==> src/rtl/neuron_pkg.sv <==
// Shared types and arithmetic helpers for the trainable neuron.
// Used by neuron (top) and neuron_mac.
package neuron_pkg;

  localparam int W_DEF  = 16;
  localparam int F_DEF  = 8;
  localparam int WIDE_W = 64;

  typedef logic signed [WIDE_W-1:0] wide_t;

  typedef enum logic [2:0] {
    IDLE,
    MAC,
    ACC,
    PRD,
    DELTA,
    ERR,
    FBK,
    UPD
  } state_t;

  // Clamp a wide signed value into the two's complement range of a w-bit word.
  function automatic wide_t sat(input wide_t value, input int w);
    wide_t hi;
    wide_t lo;
    hi = (wide_t'(1) <<< (w - 1)) - wide_t'(1);
    lo = -hi - wide_t'(1);
    if (value > hi) return hi;
    else if (value < lo) return lo;
    else return value;
  endfunction

endpackage

==> src/rtl/neuron_mac.sv <==
// Single shared multiplier: registered signed product, arithmetic shift by F
// (or F+K for learning-rate steps), with a saturated W-bit view of the result.
module neuron_mac
  import neuron_pkg::*;
#(
  parameter int W = W_DEF,
  parameter int F = F_DEF,
  parameter int K = 2
) (
  input  logic                  clk_i,
  input  logic                  rst_ni,
  input  logic signed [W-1:0]   a_i,
  input  logic signed [W-1:0]   b_i,
  input  logic                  lr_i,
  output logic signed [2*W-1:0] prod_o,
  output logic signed [W-1:0]   sat_o
);

  localparam int PW = 2 * W;

  logic signed [PW-1:0] mul;
  logic signed [PW-1:0] prod_d;
  logic signed [PW-1:0] prod_q;

  always_comb begin
    mul    = PW'(a_i) * PW'(b_i);
    prod_d = lr_i ? (mul >>> (F + K)) : (mul >>> F);
  end

  always_ff @(posedge clk_i or negedge rst_ni) begin
    if (!rst_ni) prod_q <= '0;
    else         prod_q <= prod_d;
  end

  assign prod_o = prod_q;
  assign sat_o  = W'(sat(wide_t'(prod_q), W));

endmodule

==> src/rtl/neuron.sv <==
// Trainable neuron: serial dot product + bias, backprop feedback and in-place
// weight/bias update. Define NEURON_RELU_EN for ReLU activation.
module neuron
  import neuron_pkg::*;
#(
  parameter int N = 2,
  parameter int W = W_DEF,
  parameter int F = F_DEF,
  parameter int K = 2
) (
  input  logic                  clock,
  input  logic                  reset,
  input  logic                  train,
  input  logic                  operand_valid,
  input  logic [N-1:0][W-1:0]   operand_data,
  output logic                  operand_ready,
  output logic                  product_valid,
  output logic [W-1:0]          product_data,
  input  logic                  product_ready,
  input  logic                  delta_valid,
  input  logic [W-1:0]          delta_data,
  output logic                  delta_ready,
  output logic                  feedback_valid,
  output logic [N-1:0][W-1:0]   feedback_data,
  input  logic                  feedback_ready
);

  localparam int CW = (N > 1) ? $clog2(N) : 1;
  localparam int AW = 2 * W + $clog2(N) + 1;
  localparam logic [CW-1:0] LAST = CW'(N - 1);

`ifdef NEURON_RELU_EN
  localparam bit RELU = 1'b1;
`else
  localparam bit RELU = 1'b0;
`endif

  state_t                state_q, state_d;
  logic [CW-1:0]         cnt_q, cnt_d, nxt;
  logic signed [AW-1:0]  acc_q, acc_d, acc_sum;
  logic signed [W-1:0]   w_q  [N];
  logic signed [W-1:0]   w_d  [N];
  logic signed [W-1:0]   x_q  [N];
  logic signed [W-1:0]   x_d  [N];
  logic signed [W-1:0]   fb_q [N];
  logic signed [W-1:0]   fb_d [N];
  logic signed [W-1:0]   bias_q, bias_d;
  logic signed [W-1:0]   delta_q, delta_d, delta_in;
  logic signed [W-1:0]   prod_q, prod_d;
  logic                  neg_q, neg_d;

  logic signed [W-1:0]   mac_a, mac_b, mac_sat;
  logic signed [2*W-1:0] mac_prod;
  logic                  mac_lr;

  function automatic logic signed [W-1:0] narrow(input wide_t v);
    narrow = W'(sat(v, W));
  endfunction

  neuron_mac #(.W(W), .F(F), .K(K)) u_mac (
    .clk_i  (clock),
    .rst_ni (reset),
    .a_i    (mac_a),
    .b_i    (mac_b),
    .lr_i   (mac_lr),
    .prod_o (mac_prod),
    .sat_o  (mac_sat)
  );

  // A non-positive pre-activation sum blocks learning through a ReLU.
  assign delta_in = (RELU && neg_q) ? '0 : delta_data;
  assign nxt      = (cnt_q == LAST) ? '0 : cnt_q + CW'(1);
  assign acc_sum  = acc_q + AW'(mac_prod);

  // Multiplier operands are issued one cycle ahead of their consumer, so the
  // handshake cycles of DELTA and FBK prime the first ERR/UPD product.
  always_comb begin
    state_d        = state_q;
    cnt_d          = '0;
    acc_d          = acc_q;
    w_d            = w_q;
    x_d            = x_q;
    fb_d           = fb_q;
    bias_d         = bias_q;
    delta_d        = delta_q;
    prod_d         = prod_q;
    neg_d          = neg_q;
    operand_ready  = 1'b0;
    product_valid  = 1'b0;
    delta_ready    = 1'b0;
    feedback_valid = 1'b0;
    mac_a          = w_q[cnt_q];
    mac_b          = x_q[cnt_q];
    mac_lr         = 1'b0;

    case (state_q)
      IDLE: begin
        operand_ready = 1'b1;
        acc_d         = AW'(bias_q);
        if (operand_valid) begin
          for (int i = 0; i < N; i++) x_d[i] = operand_data[i];
          state_d = MAC;
        end
      end
      MAC: begin
        cnt_d = nxt;
        if (cnt_q != '0) acc_d = acc_sum;
        if (cnt_q == LAST) state_d = ACC;
      end
      ACC: begin
        acc_d   = acc_sum;
        neg_d   = acc_sum[AW-1] | (acc_sum == '0);
        prod_d  = (RELU && neg_d) ? '0 : narrow(wide_t'(acc_sum));
        state_d = PRD;
      end
      PRD: begin
        product_valid = 1'b1;
        if (product_ready) state_d = train ? DELTA : IDLE;
      end
      DELTA: begin
        delta_ready = 1'b1;
        mac_a       = w_q[0];
        mac_b       = delta_in;
        if (delta_valid) begin
          delta_d = delta_in;
          state_d = ERR;
        end
      end
      ERR: begin
        mac_a       = w_q[nxt];
        mac_b       = delta_q;
        cnt_d       = nxt;
        fb_d[cnt_q] = mac_sat;
        if (cnt_q == LAST) state_d = FBK;
      end
      FBK: begin
        feedback_valid = 1'b1;
        mac_a          = delta_q;
        mac_b          = x_q[0];
        mac_lr         = 1'b1;
        if (feedback_ready) state_d = UPD;
      end
      UPD: begin
        mac_a      = delta_q;
        mac_b      = x_q[nxt];
        mac_lr     = 1'b1;
        cnt_d      = nxt;
        w_d[cnt_q] = narrow(wide_t'(w_q[cnt_q]) + wide_t'(mac_prod));
        if (cnt_q == LAST) begin
          bias_d  = narrow(wide_t'(bias_q) + wide_t'(delta_q >>> K));
          state_d = IDLE;
        end
      end
      default: state_d = IDLE;
    endcase
  end

  always_comb begin
    for (int i = 0; i < N; i++) feedback_data[i] = fb_q[i];
  end

  assign product_data = prod_q;

  always_ff @(posedge clock or negedge reset) begin
    if (!reset) begin
      state_q <= IDLE;
      cnt_q   <= '0;
      acc_q   <= '0;
      bias_q  <= '0;
      delta_q <= '0;
      prod_q  <= '0;
      neg_q   <= 1'b0;
      for (int i = 0; i < N; i++) begin
        w_q[i]  <= '0;
        x_q[i]  <= '0;
        fb_q[i] <= '0;
      end
    end else begin
      state_q <= state_d;
      cnt_q   <= cnt_d;
      acc_q   <= acc_d;
      bias_q  <= bias_d;
      delta_q <= delta_d;
      prod_q  <= prod_d;
      neg_q   <= neg_d;
      w_q     <= w_d;
      x_q     <= x_d;
      fb_q    <= fb_d;
    end
  end

endmodule
==> config.mk <==
export PLATFORM = asap7
export DESIGN_NAME = neuron
export DESIGN_NICKNAME = d
export VERILOG_FILES = /design/src/rtl/neuron_pkg.sv /design/src/rtl/neuron_mac.sv /design/src/rtl/neuron.sv
export SDC_FILE = /design/constraint.sdc
export NUM_CORES = 1
export LEC_CHECK = 0
export CAP_MARGIN = 20
export CORE_ASPECT_RATIO = 1.4
export CORE_MARGIN = 2
export CORE_UTILIZATION = 32
export CORNER = TC
export DETAILED_ROUTE_END_ITERATION = 8
export DONT_BUFFER_PORTS = 1
export PLACE_DENSITY = 0.57
export SETUP_SLACK_MARGIN = 30.0
export SYNTH_ARGS = -nofsm -noshare
export SYNTH_HDL_FRONTEND = slang
export SYNTH_SLANG_ARGS = --single-unit
==> constraint.sdc <==
# times in ps, capacitances in fF
create_clock -name clock -period 1025 [get_ports clock]
set_input_delay 102.5 -clock clock [delete_from_list [all_inputs] [get_ports clock]]
set_output_delay 102.5 -clock clock [all_outputs]
set_load 1 [all_outputs]
; ---- Yosys cells after proc, flatten, opt, wreduce, memory -nomap -nowiden
; Cells that the tools add are included.
[totals]
ff_bits = 206
elab_cells = 101
[classes]
n_addsub = 4
multipliers = 1
magnitude_cmp = 11
eq_ne = 14
muxes = 46
bitwise_logic = 2
reduce_logical = 10
[op_table]
columns = op, count
row1 = 2-to-1 mux 16 bit, 22
row2 = one-hot mux 34 bit (3 select lines), 1
row3 = bitwise mux 32 bit, 2
row4 = one-hot mux 16 bit (4 select lines), 1
row5 = one-hot mux 16 bit (3 select lines), 1
row6 = adder 34 x 24 -> 34 bit, 1
row7 = "> comparator 34 x 16 -> 1 bit, second input constant", 1
row8 = "less-than comparator 34 x 16 -> 1 bit, second input constant", 1
row9 = 2-to-1 mux 34 bit, 1
row10 = multiplier 16 x 16 -> 32 bit, 1
row11 = adder 16 x 24 -> 25 bit, 1
row12 = "> comparator 25 x 16 -> 1 bit, second input constant", 1
row13 = "less-than comparator 25 x 16 -> 1 bit, second input constant", 1
row14 = "> comparator 24 x 16 -> 1 bit, second input constant", 1
row15 = "less-than comparator 24 x 16 -> 1 bit, second input constant", 1
row16 = 2-to-1 mux 3 bit, 8
row17 = one-hot mux 3 bit (8 select lines), 1
row18 = 2-to-1 mux 23 bit, 1
row19 = adder 16 x 14 -> 17 bit, 1
row20 = "> comparator 17 x 16 -> 1 bit, second input constant", 1
row21 = "less-than comparator 17 x 16 -> 1 bit, second input constant", 1
row22 = demux 16 bit (select 1 bit), 1
row23 = "!= test 2 bit, second input constant", 7
row24 = "equality test 3 bit, second input constant", 4
row25 = other kinds (14), 26

; ---- Depth between registers and ports, before layout
; Gate-level depths: netlist of the first run.
[logic_depth]
ltp_word = 10
mapped_depth = 33

; ---- By module
; A second synthesis of the first run with hierarchy kept.
[hier_totals]
hier_cells = 3293
area_unflattened_um2 = 393.850
[modules_own_cells]
columns = module, n_inst, cells_per_inst, area_each_um2
row1 = neuron, 1, 1786, 230.160
row2 = neuron_mac, 1, 1507, 163.690

; ---- Worst setup path after synthesis of the first run
; OpenSTA, ideal clock, no wires.
[synth_timing]
kind = register to register
start = register state_q[1]
end = register u_mac.prod_q[18], in the netlist u_mac.prod_o[18]
setup_ps = 21.6
t_arrival_ps = 1050.9
required_ps = 1003.4
slack_ps = -47.5
stages_incl_launch_ff = 31
path_buffers = 2
synth_period_minus_slack_ps = 1072.5
cell_sequence = DFFASRHQNx1 > BUFx3 > OR2x2 > OR3x1 > BUFx2 > AO21x1 > NAND3x1 > XNOR2x2 > XNOR2x2 > AND2x2 > AO21x1 > AO32x1 > NAND2x1 > INVx1 > FAx1 > INVx1 > FAx1 > INVx1 > FAx1 > INVx1 > FAx1 > XOR2x2 > NAND2x1 > OA21x2 > MAJx2 > MAJx2 > MAJx2 > AO21x1 > OA211x2 > XNOR2x2 > AO221x1
[synth_between]
elab_chain_len = 5
elab_cells_between_ends = 10
classes_between = mul (1) / eq/ne (4) / mux (4) / reduce/logical (1)
[synth_lines]
columns = element, line_no
row1 = "start, declared", neuron.sv:38  ; state_t state_q, state_d;
row2 = "start signal, assigned", neuron.sv:179  ; state_q <= state_d;
row3 = equality test 3 bit, neuron.sv:96  ; case (state_q)
row4 = OR reduction 2 bit (no line), -
row5 = one-hot mux 16 bit (3 select lines), neuron.sv:96
row6 = multiplier 16 x 16 -> 32 bit, neuron_mac.sv:26  ; mul = PW'(a_i) * PW'(b_i);
row7 = 2-to-1 mux 23 bit (*), neuron_mac.sv:27  ; prod_d = lr_i ? (mul >>> (F + K)) : (mul >>> F);
row8 = via u_mac.prod_d[18], neuron_mac.sv:22  ; logic signed [PW-1:0] prod_d;
row9 = "end signal, assigned", neuron_mac.sv:32  ; else prod_q <= prod_d;
row10 = "end, declared", neuron_mac.sv:23  ; logic signed [PW-1:0] prod_q;
; The timed path passes the listed nets; every way through them passes the cells marked *.
; A chain may end at the register's enable or synchronous reset.

; ---- Worst setup path after layout of the first run
; Same ends and word-level chain as after synthesis.

==> metrics.txt, run 1 <==
# TYPE chip_impl_metric gauge
chip_impl_metric{name="final_hold_viol_count",unit=""} 0
chip_impl_metric{name="clk_latency",unit="ps"} 87
chip_impl_info{name="cts_tree",value="done"} 1
chip_impl_info{name="synth_ff_type",value="DFFASRHQNx1_ASAP7_75t_R"} 1
chip_impl_metric{name="grt-ovfl-total",unit=""} 0
chip_impl_metric{name="post_synth_num_cell_types",unit=""} 45
chip_impl_metric{name="cp_slowest_stage_delay",unit="ps"} 75
chip_impl_metric{name="final.min_clock_period",unit="ps"} 1015
chip_impl_metric{name="max_slew.worst_pin.slew",unit="ps"} 208
chip_impl_metric{name="drt.antenna.violating_nets",unit=""} 0
chip_impl_metric{name="synth-seq-cells",unit=""} 206
chip_impl_metric{name="worstPathBufferInverterCount",unit=""} 6
chip_impl_metric{name="ys_seq_area_frac",unit=""} 0.222
chip_impl_metric{name="grt_pass1_wl",unit="um"} 13000
chip_impl_metric{name="area_growth",unit="%"} 10.5
chip_impl_info{name="post_synth_main_area_contributors",value="DFFASRHQNx1_ASAP7_75t_R (22%), FAx1_ASAP7_75t_R (14%), XNOR2x2_ASAP7_75t_R (7.2%)"} 1
chip_impl_metric{name="synth_compound_gate_area_share",unit=""} 0.192
chip_impl_metric{name="drt_iter0_drc",unit=""} 699
chip_impl_metric{name="post_drt_wl_per_cell",unit="um"} 2.43
chip_impl_metric{name="clk_transition_reported_paths",unit="ps"} 17
chip_impl_metric{name="setup_viol_count_final",unit=""} 0
chip_impl_metric{name="detailroute.via_count",unit=""} 24700
chip_impl_metric{name="dp.cells",unit=""} 3463
chip_impl_info{name="rsz0062_at_grt",value="true"} 1
chip_impl_info{name="worstHoldPathType",value="in -> async"} 1
chip_impl_metric{name="critical_path.max_fanout",unit=""} 4
chip_impl_metric{name="drt-m2-wl",unit="um"} 3050
chip_impl_metric{name="detailroute.wirelength.m3",unit="um"} 4880
chip_impl_metric{name="antennaDiodeCount",unit=""} 0
chip_impl_info{name="endpoint_kind",value="register"} 1
chip_impl_metric{name="finalCritPeriodShare",unit=""} 0.990
chip_impl_metric{name="synth-xor-area-share",unit=""} 0.110
chip_impl_info{name="worst_setup_sp_type",value="register"} 1
chip_impl_metric{name="drv_cap",unit=""} 0
chip_impl_info{name="cpMostUsedCell",value="FAx1_ASAP7_75t_R"} 1
chip_impl_metric{name="grt_use_total",unit=""} 0.0730
chip_impl_metric{name="die_y",unit="um"} 43.2
chip_impl_metric{name="portBuffers",unit=""} 0
chip_impl_info{name="synth_common_cells",value="INVx1_ASAP7_75t_R (529), AND2x2_ASAP7_75t_R (273), FAx1_ASAP7_75t_R (234)"} 1
chip_impl_metric{name="drc",unit=""} 0
chip_impl_metric{name="required_time_at_the_endpoint_of_the_critical_path",unit="ps"} 1087
chip_impl_metric{name="design_area",unit="um2"} 388
chip_impl_metric{name="asyncSetResetFlopFracSynth",unit=""} 1.00
chip_impl_metric{name="timing.slew.headroom",unit=""} 0.350
chip_impl_metric{name="grt_max_degree",unit=""} 207
chip_impl_info{name="outcome",value="completed"} 1
chip_impl_metric{name="detailedRoute.firstPassIterationCount",unit=""} 4
chip_impl_metric{name="placeableCoreArea",unit="mm2"} 0.00109
chip_impl_metric{name="achievable-frequency",unit="GHz"} 0.985
chip_impl_metric{name="vias_per_cell",unit=""} 6.98
chip_impl_info{name="timing_worst_setup_path_type",value="reg -> reg"} 1
chip_impl_metric{name="grt_pass1_vias",unit=""} 22900
chip_impl_metric{name="synthesized_instance_count",unit=""} 2879
chip_impl_metric{name="tritoncts.num_buffers",unit=""} 14
chip_impl_metric{name="synth-simple-area-share",unit=""} 0.204
chip_impl_metric{name="m4RoutedLength",unit="um"} 411
chip_impl_info{name="synth_area_leader_cell",value="DFFASRHQNx1_ASAP7_75t_R"} 1
chip_impl_metric{name="arrival_time_reported_for_the_critical_path_endpoint",unit="ps"} 1077
chip_impl_metric{name="final-max-slew-violation-count",unit=""} 0
chip_impl_metric{name="yosysTopAreaCellShare",unit=""} 0.222
chip_impl_metric{name="level_count_of_the_clock_h_tree",unit=""} 1
chip_impl_metric{name="cts-root-to-sink-buffers",unit=""} 3
chip_impl_metric{name="fillerInstances",unit=""} 5383
chip_impl_info{name="largest_family_of_logic_cells_by_synthesized_area",value="simple AND/OR/NAND/NOR gates"} 1
chip_impl_metric{name="floorplan.die_area",unit="mm2"} 0.00138
chip_impl_metric{name="layout-drive-gt1-share",unit=""} 0.358
chip_impl_metric{name="postPlaceCellArea",unit="um2"} 376
chip_impl_info{name="worst_path_dominant_cell_family",value="adder cells"} 1
chip_impl_metric{name="gp_congestion",unit=""} 0.582
chip_impl_metric{name="instances_no_fill",unit=""} 3539
chip_impl_metric{name="std_cell_rows",unit=""} 144
chip_impl_metric{name="routed_wl",unit="um"} 8600
chip_impl_metric{name="i_o_pins",unit=""} 107
chip_impl_info{name="critical-path-slowest-cell",value="DFFASRHQNx1_ASAP7_75t_R"} 1
chip_impl_metric{name="adder_and_majority_cell_fraction_of_the_synthesized_area",unit=""} 0.171
chip_impl_metric{name="cts_sinks",unit=""} 206
chip_impl_metric{name="fin_worst_skew",unit="ps"} 10.9
chip_impl_metric{name="postSynthAreaPerCell",unit="um2"} 0.122
chip_impl_metric{name="dp_hpwl",unit="um"} 6980
chip_impl_metric{name="start_util",unit=""} 0.324
chip_impl_info{name="synthMostInstantiatedCell",value="INVx1_ASAP7_75t_R"} 1
chip_impl_info{name="root_cell_of_the_clock_tree",value="BUFx8_ASAP7_75t_R"} 1
chip_impl_metric{name="ys_warn_count",unit=""} 1
chip_impl_metric{name="fin_nets",unit=""} 3460
chip_impl_metric{name="ff_latch_area",unit="um2"} 78.1
chip_impl_metric{name="syn-cell-area",unit="um2"} 351
chip_impl_metric{name="multi_input_comb_area",unit="um2"} 238
chip_impl_metric{name="die_w",unit="um"} 32.0
[final timing paths]
| path | start | slack, ps | endpoint | cells past startpoint |
|---|---|---|---|---|
| worst max-delay path | state_q[1] | 10 | u_mac.prod_o[18] | 30 |
| worst min-delay path | reset | 5 | feedback_data[14] | 0 |
| worst max register to register | state_q[1] | 10 | u_mac.prod_o[18] | 30 |
| worst min register to register | bias_q[1] | 57 | bias_q[1] | 1 |
| max in group asynchronous | reset | 929 | u_mac.prod_o[17] | 1 |
| min in group clock | operand_data[31] | 18 | x_q[15] | 1 |
[routing by layer]
layer	GRT usage	part of all wire
M5	0.0128	0.029
M4	0.00644	0.048
M7	0	0
M2	0.154	0.36
M6	0	0
M3	0.175	0.57
[sequential cells by signal, indices dropped and copies added (netlist names)]
| register | count |
|---|---|
| bias_q | 16 |
| feedback_data | 32 |
| x_q | 32 |
| product_data | 16 |
| acc_q | 34 |
| state_q | 3 |
| w_q | 32 |
| delta_q | 16 |
| u_mac.prod_o | 24 |
| cnt_q | 1 |
[cell type report]
cell class,instances,area share
multi-input cells,1981,0.614
clock inverters,4,0.00229
tie cells,206,0.0232
clock buffers,19,0.0127
well taps,361,0.0271
flip-flops and latches,206,0.201
repair buffers,232,0.0590
inverters,530,0.0601
[logic make-up after synthesis]
family	after synthesis
AND/OR/NAND/NOR	800
buffers and inverters	692
AO/OA/AOI/OAI	612
adder cells (fa/ha/maj)	328
XOR/XNOR	240
flip-flops	206
other	1
[cells in the final DEF, fill, tap and decap left out, drive strengths merged, types with 143 or more instances in the layout]
cell / n
TIEHI: 206
DFFASRHQN: 206
AO21: 226
NAND2: 143
AND2: 273
BUF: 251
FA: 234
INV: 532
NOR2: 153
XNOR2: 159
[timing repair]
action / in CTS / in global routing
cloned: 1 / 0
endpoints found under the hold margin: 1 / 15
endpoints found under the setup margin: 16 / 19
pin swaps: 31 / 32
hold buffers: 1 / 5
setup buffers: 42 / 2
resized for setup: 20 / 12
[stage by stage]
step	hold WS, ps	setup WS [ps]	TNS [ps]	utilization
finish	4.94	10.2	0	0.358
floorplan	56.0	8.48	0	-
global route	-0.555	-28.7	-229	0.358
detailed placement	57.9	-9.95	-34.1	0.346
CTS	2.41	8.91	0	0.356
global placement	57.6	-8.60	-33.3	0.346
Power of run 1 is left out: the tool's default activity adds up to more than one toggle a clock period on the data nets, which glitch-free logic cannot reach.
==> run 2, diff against run 1 <==
ABC_AREA = 1   (was unset)
TNS_END_PERCENT = 5   (was unset)
==> metrics.txt, run 2 <==
# TYPE chip_impl_metric gauge
chip_impl_info{name="outcome",value="completed"} 1
chip_impl_metric{name="asyncSetResetFlopFracSynth",unit=""} 1.00
chip_impl_info{name="synth_common_cells",value="INVx1_ASAP7_75t_R (624), AND2x2_ASAP7_75t_R (310), NOR2x1_ASAP7_75t_R (299)"} 1
chip_impl_metric{name="grt_pass1_vias",unit=""} 24300
chip_impl_metric{name="ys_seq_area_frac",unit=""} 0.214
chip_impl_metric{name="achievable-frequency",unit="GHz"} 1.02
chip_impl_info{name="root_cell_of_the_clock_tree",value="BUFx8_ASAP7_75t_R"} 1
chip_impl_metric{name="grt_pass1_wl",unit="um"} 13800
chip_impl_metric{name="arrival_time_reported_for_the_critical_path_endpoint",unit="ps"} 1045
chip_impl_metric{name="drc",unit=""} 0
chip_impl_metric{name="worst_slack",unit="ps"} 45.7
chip_impl_metric{name="cts-root-to-sink-buffers",unit=""} 3
chip_impl_metric{name="placeableCoreArea",unit="mm2"} 0.00113
chip_impl_metric{name="level_count_of_the_clock_h_tree",unit=""} 1
chip_impl_metric{name="detailroute.via_count",unit=""} 25900
chip_impl_metric{name="i_o_pins",unit=""} 107
chip_impl_metric{name="fillerInstances",unit=""} 5688
chip_impl_info{name="synth_ff_type",value="DFFASRHQNx1_ASAP7_75t_R"} 1
chip_impl_metric{name="reg2regPathDepth",unit=""} 28
chip_impl_metric{name="floorplan.die_area",unit="mm2"} 0.00143
chip_impl_info{name="rsz0062_at_grt",value="true"} 1
chip_impl_metric{name="drt_iter0_drc",unit=""} 592
chip_impl_metric{name="grt_max_degree",unit=""} 161
chip_impl_metric{name="yosysTopAreaCellShare",unit=""} 0.214
chip_impl_metric{name="required_time_at_the_endpoint_of_the_critical_path",unit="ps"} 1091
chip_impl_metric{name="finalCritPeriodShare",unit=""} 0.955
chip_impl_metric{name="vias_per_cell",unit=""} 6.82
chip_impl_metric{name="fin_nets",unit=""} 3706
chip_impl_info{name="synthMostInstantiatedCell",value="INVx1_ASAP7_75t_R"} 1
chip_impl_metric{name="placement.setup.worst_slack",unit="ps"} -10.9
chip_impl_metric{name="syn-cell-area",unit="um2"} 365
chip_impl_metric{name="clk_latency",unit="ps"} 94
chip_impl_info{name="post_synth_main_area_contributors",value="DFFASRHQNx1_ASAP7_75t_R (21%), FAx1_ASAP7_75t_R (13%), XOR2x2_ASAP7_75t_R (8.5%)"} 1
chip_impl_metric{name="max_slew.worst_pin.slew",unit="ps"} 275
chip_impl_metric{name="drt.antenna.violating_nets",unit=""} 0
chip_impl_metric{name="timing.slew.headroom",unit=""} 0.139
chip_impl_info{name="endpoint_kind",value="register"} 1
chip_impl_metric{name="tritoncts.num_buffers",unit=""} 14
chip_impl_metric{name="postSynthAreaPerCell",unit="um2"} 0.118
chip_impl_info{name="cts_tree",value="done"} 1
chip_impl_metric{name="cp_slowest_stage_delay",unit="ps"} 68
chip_impl_metric{name="worstPathBufferInverterCount",unit=""} 9
chip_impl_metric{name="setup_viol_count_final",unit=""} 0
chip_impl_metric{name="die_w",unit="um"} 32.5
chip_impl_info{name="cpMostUsedCell",value="FAx1_ASAP7_75t_R"} 1
chip_impl_metric{name="dp_hpwl",unit="um"} 7560
chip_impl_metric{name="portBuffers",unit=""} 0
chip_impl_metric{name="ys_warn_count",unit=""} 1
chip_impl_metric{name="drv_cap",unit=""} 0
chip_impl_info{name="max_flop_register",value="acc_q"} 1
chip_impl_metric{name="cts_sinks",unit=""} 206
chip_impl_info{name="worst_path_dominant_cell_family",value="adder cells"} 1
chip_impl_metric{name="cp_num_cells",unit=""} 28
chip_impl_info{name="mostFrequentLayoutCell",value="INVx1_ASAP7_75t_R"} 1
chip_impl_metric{name="start_util",unit=""} 0.323
chip_impl_metric{name="fin_worst_skew",unit="ps"} 14.3
chip_impl_info{name="critical-path-slowest-cell",value="FAx1_ASAP7_75t_R"} 1
chip_impl_metric{name="final_hold_viol_count",unit=""} 0
chip_impl_info{name="timing_worst_setup_path_type",value="reg -> reg"} 1
chip_impl_metric{name="clk_transition_reported_paths",unit="ps"} 18
chip_impl_metric{name="dp.cells",unit=""} 3600
chip_impl_metric{name="final-max-slew-violation-count",unit=""} 0
chip_impl_metric{name="instances_no_fill",unit=""} 3793
chip_impl_metric{name="die_y",unit="um"} 43.9
chip_impl_metric{name="final.min_clock_period",unit="ps"} 979
chip_impl_metric{name="gp_congestion",unit=""} 0.622
chip_impl_metric{name="critical_path.max_fanout",unit=""} 36
chip_impl_info{name="synth_area_leader_cell",value="DFFASRHQNx1_ASAP7_75t_R"} 1
chip_impl_metric{name="layout-drive-gt1-share",unit=""} 0.282
chip_impl_info{name="worstHoldPathType",value="in -> async"} 1
chip_impl_metric{name="antennaDiodeCount",unit=""} 0
chip_impl_metric{name="std_cell_rows",unit=""} 147
chip_impl_info{name="worst_setup_sp_type",value="register"} 1
chip_impl_metric{name="synthesized_instance_count",unit=""} 3083
chip_impl_metric{name="synth-seq-cells",unit=""} 206
chip_impl_metric{name="grt_use_total",unit=""} 0.0761
chip_impl_metric{name="routed_wl",unit="um"} 9350
chip_impl_metric{name="area_growth",unit="%"} 11.6
chip_impl_metric{name="post_drt_wl_per_cell",unit="um"} 2.46
chip_impl_metric{name="post_synth_num_cell_types",unit=""} 46
chip_impl_info{name="final_cell_mix",value="INVx1_ASAP7_75t_R (607), NOR2x1_ASAP7_75t_R (300), AND2x2_ASAP7_75t_R (299)"} 1
chip_impl_metric{name="largest_register_ff_count",unit=""} 34
chip_impl_metric{name="detailedRoute.firstPassIterationCount",unit=""} 7
chip_impl_metric{name="grt-ovfl-total",unit=""} 0
run 2: what timing repair did:
item / 4_1_cts / 5_1_grt
hold endpoints to repair: 46 / 0
cloned: 2 / 9
pin swaps: 41 / 131
resized for setup: 32 / 56
setup buffers: 34 / 122
hold buffers: 1 / 0
endpoints found under the setup margin: 19 / 18
run 2: final cells by class:
class / instances / area (um2) / share of cell area
clock buffer: 15 / 4.23 / 0.0104
tap: 368 / 10.7 / 0.0264
clock inverter: 9 / 1.66 / 0.00408
inverter: 635 / 28.4 / 0.0697
sequential: 206 / 78.1 / 0.192
tie: 206 / 9.01 / 0.0221
timing repair buffer: 233 / 23.6 / 0.0580
multi-input combinational: 2121 / 251 / 0.617
run 2: path summary, 6_finish.rpt:
check / start / to / slack [ps]
worst max register to register: state_q[2] / u_mac.prod_o[22] / 46
worst min-delay path: reset / bias_q[10] / 8
max in group asynchronous: reset / u_mac.prod_o[2] / 852
worst min register to register: product_data[15] / product_data[15] / 56
min in group clock: operand_data[0] / x_q[16] / 14
worst max-delay path: state_q[2] / u_mac.prod_o[22] / 46
run 2: stage by stage:
step | hold WS, ps | area, um2 | util | TNS (ps)
finish | 8.00 | 407 | 0.360 | 0
global route | 4.18 | 407 | 0.360 | 0
CTS | 7.06 | 392 | 0.347 | 0
detailed placement | 57.3 | 382 | 0.338 | -45.7
global placement | 56.5 | 382 | 0.338 | -10.4
floorplan | 54.8 | 374 | - | 0
run 2: kinds of logic (layout without fill, tap and decap cells):
kind of cell / count (synthesis) / count (layout) / share of synthesized area
and+or+nand+nor: 985 / 991 / 0.248
buffers and inverters: 761 / 892 / 0.104
AOI/OAI and AO/OA: 648 / 648 / 0.195
adders and majority gates: 247 / 247 / 0.136
xor gates and xnor gates: 235 / 235 / 0.103
DFF: 206 / 206 / 0.214
other: 1 / 206 / 0.000120
run 2: per-layer routing:
metal	share of wire	wire, um	track usage	vias up
M4	0.059	550	0.00868	176
M1	-	-	-	9445
M3	0.58	5450	0.188	1119
M7	0	0	0	-
M2	0.32	2990	0.146	15100
M6	0	0	0	0
M5	0.038	359	0.0201	2
run 2: worst reg2reg max path, delay by kind of cell (launching register included):
kind	cells	stage delay, ps
XOR/XNOR	3	108
AO/OA/AOI/OAI	6	172
buffers and inverters	9	214
flip-flops	1	63
adder cells (fa/ha/maj)	5	279
AND/OR/NAND/NOR	5	123
Power of run 2 is left out for the same reason.
